===== config.mk =====
export PLATFORM = asap7
export DESIGN_NAME = addsub_pipe
export DESIGN_NICKNAME = d
export VERILOG_FILES = /design/src/rtl/addsub_pipe.sv
export SDC_FILE = /design/constraint.sdc
export NUM_CORES = 1
export LEC_CHECK = 0
export BUFFER_PORTS_ARGS = -buffer_cell BUFx3_ASAP7_75t_R
export CAP_MARGIN = 10
export CORE_MARGIN = 0.75
export CORE_UTILIZATION = 30
export CORNER = BC
export DETAILED_ROUTE_END_ITERATION = 7
export MAX_ROUTING_LAYER = M5
export SYNTH_ARGS = -nofsm -noshare
export SYNTH_HDL_FRONTEND = slang
export SYNTH_SLANG_ARGS = --single-unit

===== constraint.sdc =====
# times in ps, capacitances in fF
create_clock -name clk -period 330 [get_ports clk]
set_input_delay 33 -clock clk [delete_from_list [all_inputs] [get_ports clk]]
set_output_delay 33 -clock clk [all_outputs]
set_load 5 [all_outputs]

===== src/rtl/addsub_pipe.sv =====
// Pipelined add/subtract with valid/ready flow control. Each stage resolves one
// CW-bit chunk and registers the carry into the next stage.
module addsub_pipe #(
  parameter int DWIDTH     = 16,
  parameter int NUM_STAGES = 4
) (
  input  logic              clk,
  input  logic              rst,
  input  logic [DWIDTH-1:0] in1,
  input  logic [DWIDTH-1:0] in2,
  input  logic              op,
  input  logic              cin,
  input  logic              in_valid,
  output logic              in_ready,
  output logic [DWIDTH-1:0] sum,
  output logic              carry,
  output logic              ovf,
  output logic              out_valid,
  input  logic              out_ready,
  output logic              busy
);
  localparam int CW = DWIDTH / NUM_STAGES;

  if ((NUM_STAGES < 1) || (NUM_STAGES > DWIDTH) || ((DWIDTH % NUM_STAGES) != 0)) begin : g_bad_cfg
    $error("addsub_pipe: DWIDTH must be a multiple of NUM_STAGES");
  end

  logic [DWIDTH-1:0]     b_eff;
  logic [NUM_STAGES-1:0] valid_vec;
  logic                  stall;

  assign b_eff    = in2 ^ {DWIDTH{op}};
  assign stall    = out_valid & ~out_ready;
  assign in_ready = ~stall;

  genvar gi;
  for (gi = 0; gi < NUM_STAGES; gi++) begin : g_stage
    // PW: operand bits not yet consumed on entry to this stage (this chunk and above)
    localparam int PW = DWIDTH - gi * CW;
    localparam int SW = (gi + 1) * CW;

    logic [PW-1:0] a_pend;
    logic [PW-1:0] b_pend;
    logic          c_in;
    logic          v_in;
    logic          a_msb_in;
    logic          b_msb_in;
    logic [CW:0]   chunk;
    logic [SW-1:0] s_d, s_q;
    logic          c_d, c_q;
    logic          v_d, v_q;
    logic          a_msb_d, a_msb_q;
    logic          b_msb_d, b_msb_q;

    if (gi == 0) begin : g_src
      assign a_pend   = in1;
      assign b_pend   = b_eff;
      assign c_in     = cin ^ op;
      assign v_in     = in_valid;
      assign a_msb_in = in1[DWIDTH-1];
      assign b_msb_in = b_eff[DWIDTH-1];
      always_comb begin
        s_d = chunk[CW-1:0];
      end
    end else begin : g_src
      assign a_pend   = g_stage[gi-1].g_ops.a_q;
      assign b_pend   = g_stage[gi-1].g_ops.b_q;
      assign c_in     = g_stage[gi-1].c_q;
      assign v_in     = g_stage[gi-1].v_q;
      assign a_msb_in = g_stage[gi-1].a_msb_q;
      assign b_msb_in = g_stage[gi-1].b_msb_q;
      always_comb begin
        s_d = {chunk[CW-1:0], g_stage[gi-1].s_q};
      end
    end

    always_comb begin
      chunk   = {1'b0, a_pend[CW-1:0]} + {1'b0, b_pend[CW-1:0]} + {{CW{1'b0}}, c_in};
      c_d     = chunk[CW];
      v_d     = v_in;
      a_msb_d = a_msb_in;
      b_msb_d = b_msb_in;
    end

    always_ff @(posedge clk or posedge rst) begin
      if (rst) begin
        s_q     <= '0;
        c_q     <= 1'b0;
        v_q     <= 1'b0;
        a_msb_q <= 1'b0;
        b_msb_q <= 1'b0;
      end else if (!stall) begin
        s_q     <= s_d;
        c_q     <= c_d;
        v_q     <= v_d;
        a_msb_q <= a_msb_d;
        b_msb_q <= b_msb_d;
      end
    end

    // Upper operand chunks ride along until the stage that consumes them.
    if (gi < NUM_STAGES - 1) begin : g_ops
      logic [PW-CW-1:0] a_d, a_q;
      logic [PW-CW-1:0] b_d, b_q;

      always_comb begin
        a_d = a_pend[PW-1:CW];
        b_d = b_pend[PW-1:CW];
      end

      always_ff @(posedge clk or posedge rst) begin
        if (rst) begin
          a_q <= '0;
          b_q <= '0;
        end else if (!stall) begin
          a_q <= a_d;
          b_q <= b_d;
        end
      end
    end

    assign valid_vec[gi] = v_q;
  end

  assign sum       = g_stage[NUM_STAGES-1].s_q;
  assign carry     = g_stage[NUM_STAGES-1].c_q;
  assign out_valid = valid_vec[NUM_STAGES-1];
  assign busy      = |valid_vec;
  assign ovf       = (g_stage[NUM_STAGES-1].a_msb_q == g_stage[NUM_STAGES-1].b_msb_q) &
                     (sum[DWIDTH-1] != g_stage[NUM_STAGES-1].a_msb_q);

endmodule


==> impl_metrics.csv, run 1 <==
group,metric,value,unit
clocking,cts_tree,"built",
logic_synthesis,synth_cell_types,23,
placement,dp_hpwl,751,um
power_and_ir_drop,p_leak,39.6,nW
worst_setup_path,path_cells,"NOR2x1 -> INVx4 -> BUFx3",
global_route,track_usage,6.32,%
worst_setup_path,cp_top_family,"buffers and inverters",
clocking,clk_pin_slew,20,ps
timing,rsz0062_at_grt,"no",
floorplan,start_util,30.6,%
clocking,cts-resized-gates,0,
floorplan,rows,55,
worst_setup_path,required,297,ps
global_route,grt_pass1_wl,1.77,mm
global_route,first_global_vias,3824,
worst_setup_path,arrival,191,ps
worst_setup_path,worstSetupEndpointType,"output pin",
flow_run,cap_violations,0,
logic_synthesis,postSynthCellCount,420,
routing,ant_nets,0,
finish,layout.cells.non_filler,696,
routing,num_vias,3844,
floorplan,die_h,16.6,um
outcome,outcome,"finished clean",
timing,post-route-min-period,224,ps
finish,num_antenna_cells,0,
placement,place_congestion,0.555,
finish,nets,631,
routing,wl_m2,477,um
logic_synthesis,ys_ff_latch,98,
routing,vias_per_cell,5.52,
routing,m4_length,57,um
floorplan,die_w,16.6,um
worst_setup_path,critPathBufInv,2,
logic_synthesis,ys_top_cells_by_area,"DFFASRHQNx1 (54%), AOI21x1 (6.1%), AND2x2 (5.6%)",
clocking,cts_root_buf,"BUFx4",
routing,topRoutingLayerUsed,"M5",
timing,setup_tns,0,ps
floorplan,core,224,um^2
logic_synthesis,yosysTopAreaCell,"DFFASRHQNx1",
routing,dr_wl_m3,472,um
worst_setup_path,critPathKind,"register to output pin",
finish,fillerInstances,1062,
logic_synthesis,syn-cell-area,68.5,um^2
global_route,gr-total-overflow,0,
logic_synthesis,synth.top_cell.area_share,54.3,%
clocking,cts_buffers,9,
worst_setup_path,max_stage_delay,49,ps
worst_setup_path,cpMaxStageDelayCell,"DFFASRHQNx1",
routing,wl_per_cell,1.49,um
finish,regArea,37.1,um^2
timing,slew_headroom,56.2,%
routing,drcViolationCount,0,
floorplan,dieArea,276,um^2
clocking,cts_max_level,3,
power_and_ir_drop,peakVddDrop,4960,uV
logic_synthesis,seq_area_frac_synth,54.3,%
placement,place_inst,668,
logic_synthesis,avgSynthCellArea,0.163,um^2
clocking,clock_path_buffers,2,
routing,finalWirelength,1.04,mm
worst_setup_path,worst_setup_path_start_kind,"register",
worst_setup_path,path_max_fanout,52,
placement,portBuffers,58,
routing,first_iter_violations,40,
timing,hold_viol,0,
floorplan,pin_count,59,
clocking,cts_sinks,98,
timing,post-route-period-util,67.9,%
power_and_ir_drop,p_per_area,25000,mW/mm^2
finish,multiInputGateArea,27.5,um^2
timing,skew,3.23,ps
routing,dr.pass1.iters,4,
clocking,clk_latency,48,ps
global_route,grt_max_degree,61,
timing,fmax,4.46,GHz
finish,syn2layout_area_growth,20.7,%
worst_hold_path,hold_class,"input pin to async pin",
finish,drive_gt1_share,34.1,%
timing,setup_viol,0,
logic_synthesis,yosysWarningCount,1,
timing,drv_slew,0,
timing,worst_pin_slew,140,ps
## state kept, by name, indices dropped and copies added (netlist names)
register           flops
sum                   16
g_stage.g_ops.a_q     21
g_stage.s_q           24
g_stage.v_q            3
g_stage.c_q            3
g_stage.g_ops.b_q     21
out_valid              1
carry                  1
g_stage.b_msb_q        4
g_stage.a_msb_q        4
## synthesized netlist by cell type (all sizes together)
master / instances
OA21: 26
AO22: 1
BUF: 23
TIEHI: 1
AND2: 44
NAND2: 29
NOR2: 30
AO21: 37
AOI21: 36
AO221: 1
XOR2: 17
XNOR2: 9
AND3: 2
AND4: 1
DFFASRHQN: 98
OR2: 2
INV: 43
MAJ: 9
FA: 11
## worst register-to-register path: stages (launching register included)
cell	delay, ps
DFFASRHQNx1	50
NOR2x1	19
INVx4	36
BUFx6f	62
NAND2x1	16
OA21x2	17
## routing by layer
metal  GRT usage, %  up-vias
M5             1.96        0
M3             8.69      154
M2             12.2     2144
M4             1.12       34
M7                -        -
M1                -     1512
M6                -        0
## final timing paths
kind                            cells past startpoint  slack, ps               from                 endpoint
worst max-delay path                                3        106          out_valid                 in_ready
worst min-delay path                                2          5                rst                   sum[9]
worst max register to register                      5        118          out_valid  g_stage[1].g_ops.a_q[0]
worst min register to register                      1         37  g_stage[1].s_q[5]        g_stage[2].s_q[5]
max in group asynchronous                           3        234                rst  g_stage[1].g_ops.b_q[2]
min in group clk                                    3          6             in1[6]  g_stage[0].g_ops.a_q[2]
## where the power goes
| group | total, W | internal [W] | switching [W] |
|---|---|---|---|
| clock network | 0.000263 | 0.000122 | 0.000140 |
| registers | 0.000875 | 0.000735 | 0.000140 |
| logic | 0.000925 | 0.000466 | 0.000459 |
| total | 0.00206 | 0.00132 | 0.000739 |
## kinds of logic (layout without fill, tap and decap cells)
logic type	after synthesis	in the layout	synth area share (%)
buf+inv	66	135	5.56
xor+xnor	26	26	6.13
fa+ha+maj	20	20	5.00
other cells	1	98	0.0639
flops	98	98	54.3
simple gates	108	108	13.8
compound gates	101	101	15.2
## final cells by class
class	count	share of cell area, %
flip-flops and latches	98	45.0
multi-input cells	255	33.2
repair buffers	77	8.28
tie cells	98	5.19
well taps	110	3.88
inverters	43	2.35
clock buffers	14	1.99
clock inverters	1	0.106
## metrics by stage
stage / area (um^2) / setup slack (ps) / total power, W / hold slack [ps] / util, %
after detailed placement: 79.9 / 89.5 / 0.00182 / 38.6 / 35.7
after floorplan: 72.7 / 89.9 / 0.00168 / 35.9 / -
final: 82.6 / 106 / 0.00206 / 4.70 / 36.9
after CTS: 82.6 / 99.2 / 0.00208 / 4.49 / 36.9
after global routing: 82.6 / 97.6 / 0.00214 / 2.76 / 36.9
after global placement: 79.9 / 94.7 / 0.00181 / 38.2 / 35.7
## repair_timing
item	in CTS	in global routing
hold buffers	13	0
hold endpoints to repair	13	0
setup buffers	0	0
## placed cells by master (no fill, tap or decap)
cell | netlist | final
AND2x2 | 44 | 44
AND3x1 | 2 | 2
AND4x1 | 1 | 1
AO21x1 | 37 | 37
AO221x2 | 1 | 1
AO22x1 | 1 | 1
AOI21x1 | 36 | 36
BUFx12 | 0 | 1
BUFx2 | 15 | 15
BUFx3 | 6 | 59
BUFx4 | 0 | 9
BUFx6f | 2 | 5
BUFx8 | 0 | 2
DFFASRHQNx1 | 98 | 98
FAx1 | 11 | 11
INVx1 | 42 | 41
INVx2 | 1 | 1
INVx4 | 0 | 2
MAJx2 | 9 | 9
NAND2x1 | 29 | 29
NOR2x1 | 30 | 30
OA21x2 | 26 | 26
OR2x2 | 2 | 2
TIEHIx1 | 1 | 98
XNOR2x2 | 9 | 9
XOR2x1 | 2 | 2
XOR2x2 | 15 | 15
Power figures use the tool's default switching activity.
==> inputs of run 2 (changes only) <==
Clock period 330 ps to 190 ps, I/O delays scaled along.
==> impl_metrics.csv, run 2 (synthesis results as in run 1) <==
group,metric,value,unit
finish,layout_common_cells,"DFFASRHQNx1 (98), TIEHIx1 (98), BUFx3 (73)",
timing,skew,3.93,ps
worst_setup_path,required,226,ps
routing,wl_per_cell,1.48,um
power_and_ir_drop,p_per_area,43000,mW/mm^2
worst_setup_path,critical_path.startpoint,"g_stage[2].g_ops.b_q[0]",
flow_run,cap_violations,0,
worst_setup_path,worstSetupEndpointType,"register",
routing,num_vias,4118,
finish,nets,677,
routing,ant_nets,0,
worst_setup_path,r2r_start,"g_stage[2].g_ops.b_q[0]",
clocking,cts_buffers,9,
power_and_ir_drop,power_frac_seq,41.0,%
timing,setup_tns,-70.3,ps
timing,post-route-period-util,107,%
placement,portBuffers,58,
global_route,grt_max_degree,48,
floorplan,die_w,16.6,um
timing,fmax,4.91,GHz
routing,m4_length,45,um
clocking,cts_sinks,98,
placement,place_inst,685,
routing,first_iter_violations,113,
finish,finalCoreUtilization,38.8,%
power_and_ir_drop,peakVddDrop,8360,uV
clocking,cts_root_buf,"BUFx4",
routing,finalWirelength,1.10,mm
power_and_ir_drop,p_sw,0.00133,W
clocking,clk_pin_slew,22,ps
placement,dp_hpwl,803,um
floorplan,start_util,30.6,%
timing,rsz0062_at_grt,"yes",
global_route,grt_pass1_wl,1.90,mm
global_route,track_usage,6.75,%
worst_setup_path,worst_setup_path_start_kind,"register",
global_route,gr-total-overflow,0,
timing,slew_headroom,72.9,%
timing,worst_pin_slew,86.8,ps
clocking,clock_path_buffers,2,
floorplan,dieArea,276,um^2
floorplan,die_h,16.6,um
routing,topRoutingLayerUsed,"M5",
placement,place_congestion,0.551,
finish,max_flop_register,"g_stage.s_q",
floorplan,pin_count,59,
power_and_ir_drop,p_leak,42.7,nW
timing,post-route-min-period,204,ps
outcome,outcome,"finished with violations",
finish,layout.cells.non_filler,743,
power_and_ir_drop,p_int,0.00240,W
routing,dr_wl_m3,516,um
routing,wl_m2,505,um
finish,largest_reg_flops,24,
finish,syn2layout_area_growth,26.7,%
power_and_ir_drop,pwr-share-comb,45.5,%
worst_setup_path,path_max_fanout,2,
routing,dr.pass1.iters,3,
finish,drive_gt1_share,40.0,%
worst_hold_path,hold_class,"input pin to register",
finish,reg_top3,"g_stage.s_q: 24 flops, g_stage.g_ops.a_q: 21 flops, g_stage.g_ops.b_q: 21 flops",
timing,hold_viol,0,
outcome,violations,"setup timing",
finish,num_antenna_cells,0,
power_and_ir_drop,switching_share,35.6,%
timing,drv_slew,0,
global_route,first_global_vias,4031,
routing,drcViolationCount,0,
timing,setup_slack,-13.8,ps
worst_setup_path,critPathKind,"register to register",
clocking,cts_max_level,3,
floorplan,core,224,um^2
floorplan,rows,55,
routing,vias_per_cell,5.54,
clocking,clk_latency,49,ps
power_and_ir_drop,p_clk_share,13.5,%
timing,setup_viol,6,
clocking,cts_tree,"built",
worst_setup_path,arrival,240,ps
worst_hold_path,hold_start,"out_ready",
## run 2: cell count changes in the layout (fill, tap and decap cells not counted)
cell / change
BUFx6f: +3
BUFx2: +27
NOR2x1: -1
INVx3: +1
INVx5: +2
INVx2: +6
BUFx12: +1
BUFx3: +14
INVx4: -2
INVx1: -5
NOR2x2: +1
## run 2: through the flow
stage          hold slack, ps  instance area, um^2  worst slack (ps)  power [W]
3_3_place_gp             32.9                 81.6             -11.1    0.00322
5_1_grt                 0.669                 86.8             -22.2    0.00387
6_report                 1.64                 86.8             -13.8    0.00373
2_1_floorplan            21.9                 73.1             -10.2    0.00291
3_5_place_dp             33.0                 81.6             -13.3    0.00324
4_1_cts                  1.14                 86.6             -17.2    0.00375
## run 2: routing by layer
metal | GRT usage, % | vias to the layer above
M1 | - | 1607
M2 | 12.7 | 2337
M3 | 9.71 | 136
M4 | 1.00 | 38
M5 | 2.15 | 0
M6 | - | 0
M7 | - | -
## run 2: area by class of cell
class	count	area, um^2
well taps	110	3.21
flip-flops and latches	98	37.1
tie cells	98	4.29
clock buffers	14	1.81
repair inverters	1	0.0583
clock inverters	2	0.175
multi-input cells	255	27.5
fillers	1078	137
inverters	43	2.03
repair buffers	122	10.5
## run 2: critical path: stages (launching register included)
cell,delay [ps]
DFFASRHQNx1,45
INVx2,11
FAx1,15
INVx1,12
FAx1,21
FAx1,24
XNOR2x2,29
XNOR2x2,20
AO21x1,13
## run 2: path summary, 6_finish.rpt
path	slack, ps	cells past startpoint	to
setup / recovery	-14	8	sum[15]
hold / removal	2	4	g_stage[2].b_msb_q
setup reg to reg	-14	8	sum[15]
hold reg to reg	35	1	g_stage[2].g_ops.b_q[2]
max in group asynchronous	120	5	g_stage[0].s_q[0]
min in group asynchronous	5	4	sum[10]
## run 2: timing repair
action,4_1_cts,5_1_grt
cloned,0,1
endpoints found under the setup margin,7,12
hold buffers,41,0
pin swaps,7,3
gates resized for setup,5,2
endpoints found under the hold margin,47,0
setup buffers,0,1
## run 2: power by group through the flow
stage	Sequential [W]	Combinational, W	Clock, W
6_report	0.00153	0.00170	0.000502
5_1_grt	0.00155	0.00179	0.000532
4_1_cts	0.00153	0.00171	0.000509
3_5_place_dp	0.00156	0.00169	0
3_3_place_gp	0.00155	0.00167	0
2_1_floorplan	0.00152	0.00139	0
==> inputs of run 3 (changes only) <==
Settings changed: ABC_AREA from default to 1, GPL_ROUTABILITY_DRIVEN from default to 0.
==> impl_metrics.csv, run 3 <==
group,metric,value,unit
logic_synthesis,synth.top_cell.area_share,54.7,%
global_route,first_global_vias,4155,
timing,fmax,5.27,GHz
clocking,cts_max_level,3,
timing,post-route-min-period,190,ps
global_route,track_usage,6.87,%
worst_setup_path,worst_setup_path_start_kind,"register",
logic_synthesis,yosysWarningCount,1,
floorplan,start_util,30.5,%
timing,hold_viol,0,
finish,nets,697,
clocking,clk_latency,50,ps
worst_setup_path,crit_top_cell,"FAx1",
global_route,grt_pass1_wl,1.92,mm
finish,reg_top3,"g_stage.s_q: 24 flops, g_stage.g_ops.a_q: 21 flops, g_stage.g_ops.b_q: 21 flops",
routing,vias_per_cell,5.55,
floorplan,core,223,um^2
finish,fillerInstances,1060,
clocking,cts_root_buf,"BUFx4",
floorplan,die_w,16.5,um
flow_run,cap_violations,0,
clocking,cts_tree,"built",
floorplan,die_h,16.5,um
global_route,grt_max_degree,66,
floorplan,rows,55,
logic_synthesis,ys.flop_type,"DFFASRHQNx1",
logic_synthesis,ys_top_cells_by_count,"DFFASRHQNx1 (98), AO21x1 (95), NOR2x1 (67)",
clocking,cts_sinks,98,
timing,setup_viol,0,
timing,slew_headroom,68.5,%
worst_setup_path,critPathKind,"register to register",
power_and_ir_drop,total_power,0.00390,W
worst_hold_path,hold_class,"input pin to async pin",
routing,finalWirelength,1.13,mm
routing,ant_nets,0,
worst_setup_path,path_max_fanout,2,
timing,skew,3.61,ps
placement,portBuffers,58,
power_and_ir_drop,peakVddDrop,9790,uV
placement,dp_hpwl,812,um
logic_synthesis,synth_cell_types,27,
finish,layout.cells.non_filler,763,
logic_synthesis,postSynthCellCount,427,
worst_setup_path,cpMaxStageDelayCell,"DFFASRHQNx1",
worst_setup_path,path_cells,"INVx1 -> FAx1 -> INVx1 -> FAx1 -> FAx1 -> XOR2x2 -> AO21x1",
routing,wl_per_cell,1.48,um
finish,drive_gt1_share,30.9,%
global_route,gr-total-overflow,0,
worst_setup_path,required,227,ps
worst_setup_path,max_stage_delay,46,ps
timing,rsz0062_at_grt,"yes",
clocking,clock_path_buffers,2,
logic_synthesis,syn-cell-area,67.9,um^2
clocking,cts_buffers,9,
clocking,clk_pin_slew,23,ps
logic_synthesis,seq_area_frac_synth,54.7,%
logic_synthesis,avgSynthCellArea,0.159,um^2
finish,largest_reg_flops,24,
power_and_ir_drop,p_leak,40.3,nW
worst_setup_path,arrival,227,ps
outcome,outcome,"finished clean",
routing,num_vias,4236,
routing,drcViolationCount,0,
floorplan,dieArea,274,um^2
finish,syn2layout_area_growth,29.6,%
timing,worst_pin_slew,101,ps
power_and_ir_drop,p_per_area,44300,mW/mm^2
routing,dr.pass1.iters,3,
logic_synthesis,ys_top_cells_by_area,"DFFASRHQNx1 (55%), AO21x1 (12%), NOR2x1 (8.6%)",
logic_synthesis,yosysTopAreaCell,"DFFASRHQNx1",
logic_synthesis,async_flop_share,100,%
finish,layout_common_cells,"DFFASRHQNx1 (98), TIEHIx1 (98), AO21x1 (95)",
logic_synthesis,ys_ff_latch,98,
routing,first_iter_violations,109,
floorplan,pin_count,59,
placement,place_inst,684,
finish,max_flop_register,"g_stage.s_q",
worst_setup_path,worstSetupEndpointType,"register",
logic_synthesis,yosysMostFrequentCell,"DFFASRHQNx1",
timing,drv_slew,0,
timing,post-route-period-util,99.8,%
finish,num_antenna_cells,0,
worst_setup_path,rrSetupSlack,0.3,ps
run 3: layer usage:
metal / GRT usage (%) / up-vias / wire length (um) / share of wire, %
M7: - / - / 0 / 0
M6: - / 0 / 0 / 0
M5: 2.37 / 0 / 49 / 4.3
M4: 1.14 / 49 / 49 / 4.3
M3: 10.1 / 150 / 543 / 48
M2: 12.4 / 2374 / 489 / 43
M1: - / 1663 / - / -
run 3: worst paths after layout:
check | endpoint | depth (start not counted) | from
min reg2reg | out_valid | 1 | g_stage[2].v_q
min in group clk | g_stage[0].g_ops.a_q[10] | 4 | in1[14]
max in group asynchronous | g_stage[2].s_q[5] | 5 | rst
max reg2reg | sum[15] | 7 | g_stage[2].c_q
max | sum[15] | 7 | g_stage[2].c_q
min | sum[3] | 4 | rst
run 3: logic make-up (layout without fill, tap and decap cells):
kind of cell	Yosys count	after routing	share of synthesized area [%]
DFF	98	98	54.7
AOI/OAI and AO/OA	127	127	17.8
buffers and inverters	75	204	6.06
and+or+nand+nor	85	85	11.1
xor gates and xnor gates	27	27	6.44
other	1	98	0.0644
adders and majority gates	14	14	3.89
run 3: critical path: cells and delay by family, from the launching register on:
kind | cells | cell delay (ps)
adder cells (fa/ha/maj) | 3 | 65
flip-flops | 1 | 46
XOR/XNOR | 1 | 29
buffers and inverters | 2 | 23
AO/OA/AOI/OAI | 1 | 13
run 3: area by class of cell:
cell class | count | area, um^2 | area share [%]
Tie cell | 98 | 4.29 | 4.87
Multi-Input combinational cell | 253 | 26.6 | 30.2
Sequential cell | 98 | 37.1 | 42.2
Clock inverter | 3 | 0.510 | 0.580
Inverter | 52 | 2.39 | 2.72
Clock buffer | 13 | 1.79 | 2.04
Timing Repair Buffer | 136 | 12.0 | 13.7
Tap cell | 110 | 3.21 | 3.65
run 3: through the flow:
stage / cell area, um^2 / TNS, ps / setup slack [ps] / util, % / hold WS [ps]
CTS: 86.6 / 0 / 0.236 / 38.8 / 0.0207
detailed placement: 80.3 / 0 / 3.60 / 36.0 / 33.1
global route: 88.0 / -18.9 / -6.10 / 39.5 / 0.141
global placement: 80.3 / 0 / 3.99 / 36.0 / 33.0
floorplan: 72.2 / 0 / 1.07 / - / 21.9
finish: 88.0 / 0 / 0.336 / 39.5 / 2.06
run 3: repair_timing:
| action | CTS | global route |
|---|---|---|
| pin swaps | 1 | 10 |
| gates resized for setup | 4 | 11 |
| hold endpoints to repair | 52 | 1 |
| setup buffers | 4 | 11 |
| hold buffers | 47 | 1 |
| endpoints found under the setup margin | 3 | 10 |
run 3: power by group:
group          leakage, nW  internal (W)  total [W]  switching [W]
clock network         1.76      0.000256   0.000524       0.000269
registers             11.4       0.00127    0.00152       0.000252
logic                 27.2      0.000937    0.00185       0.000918
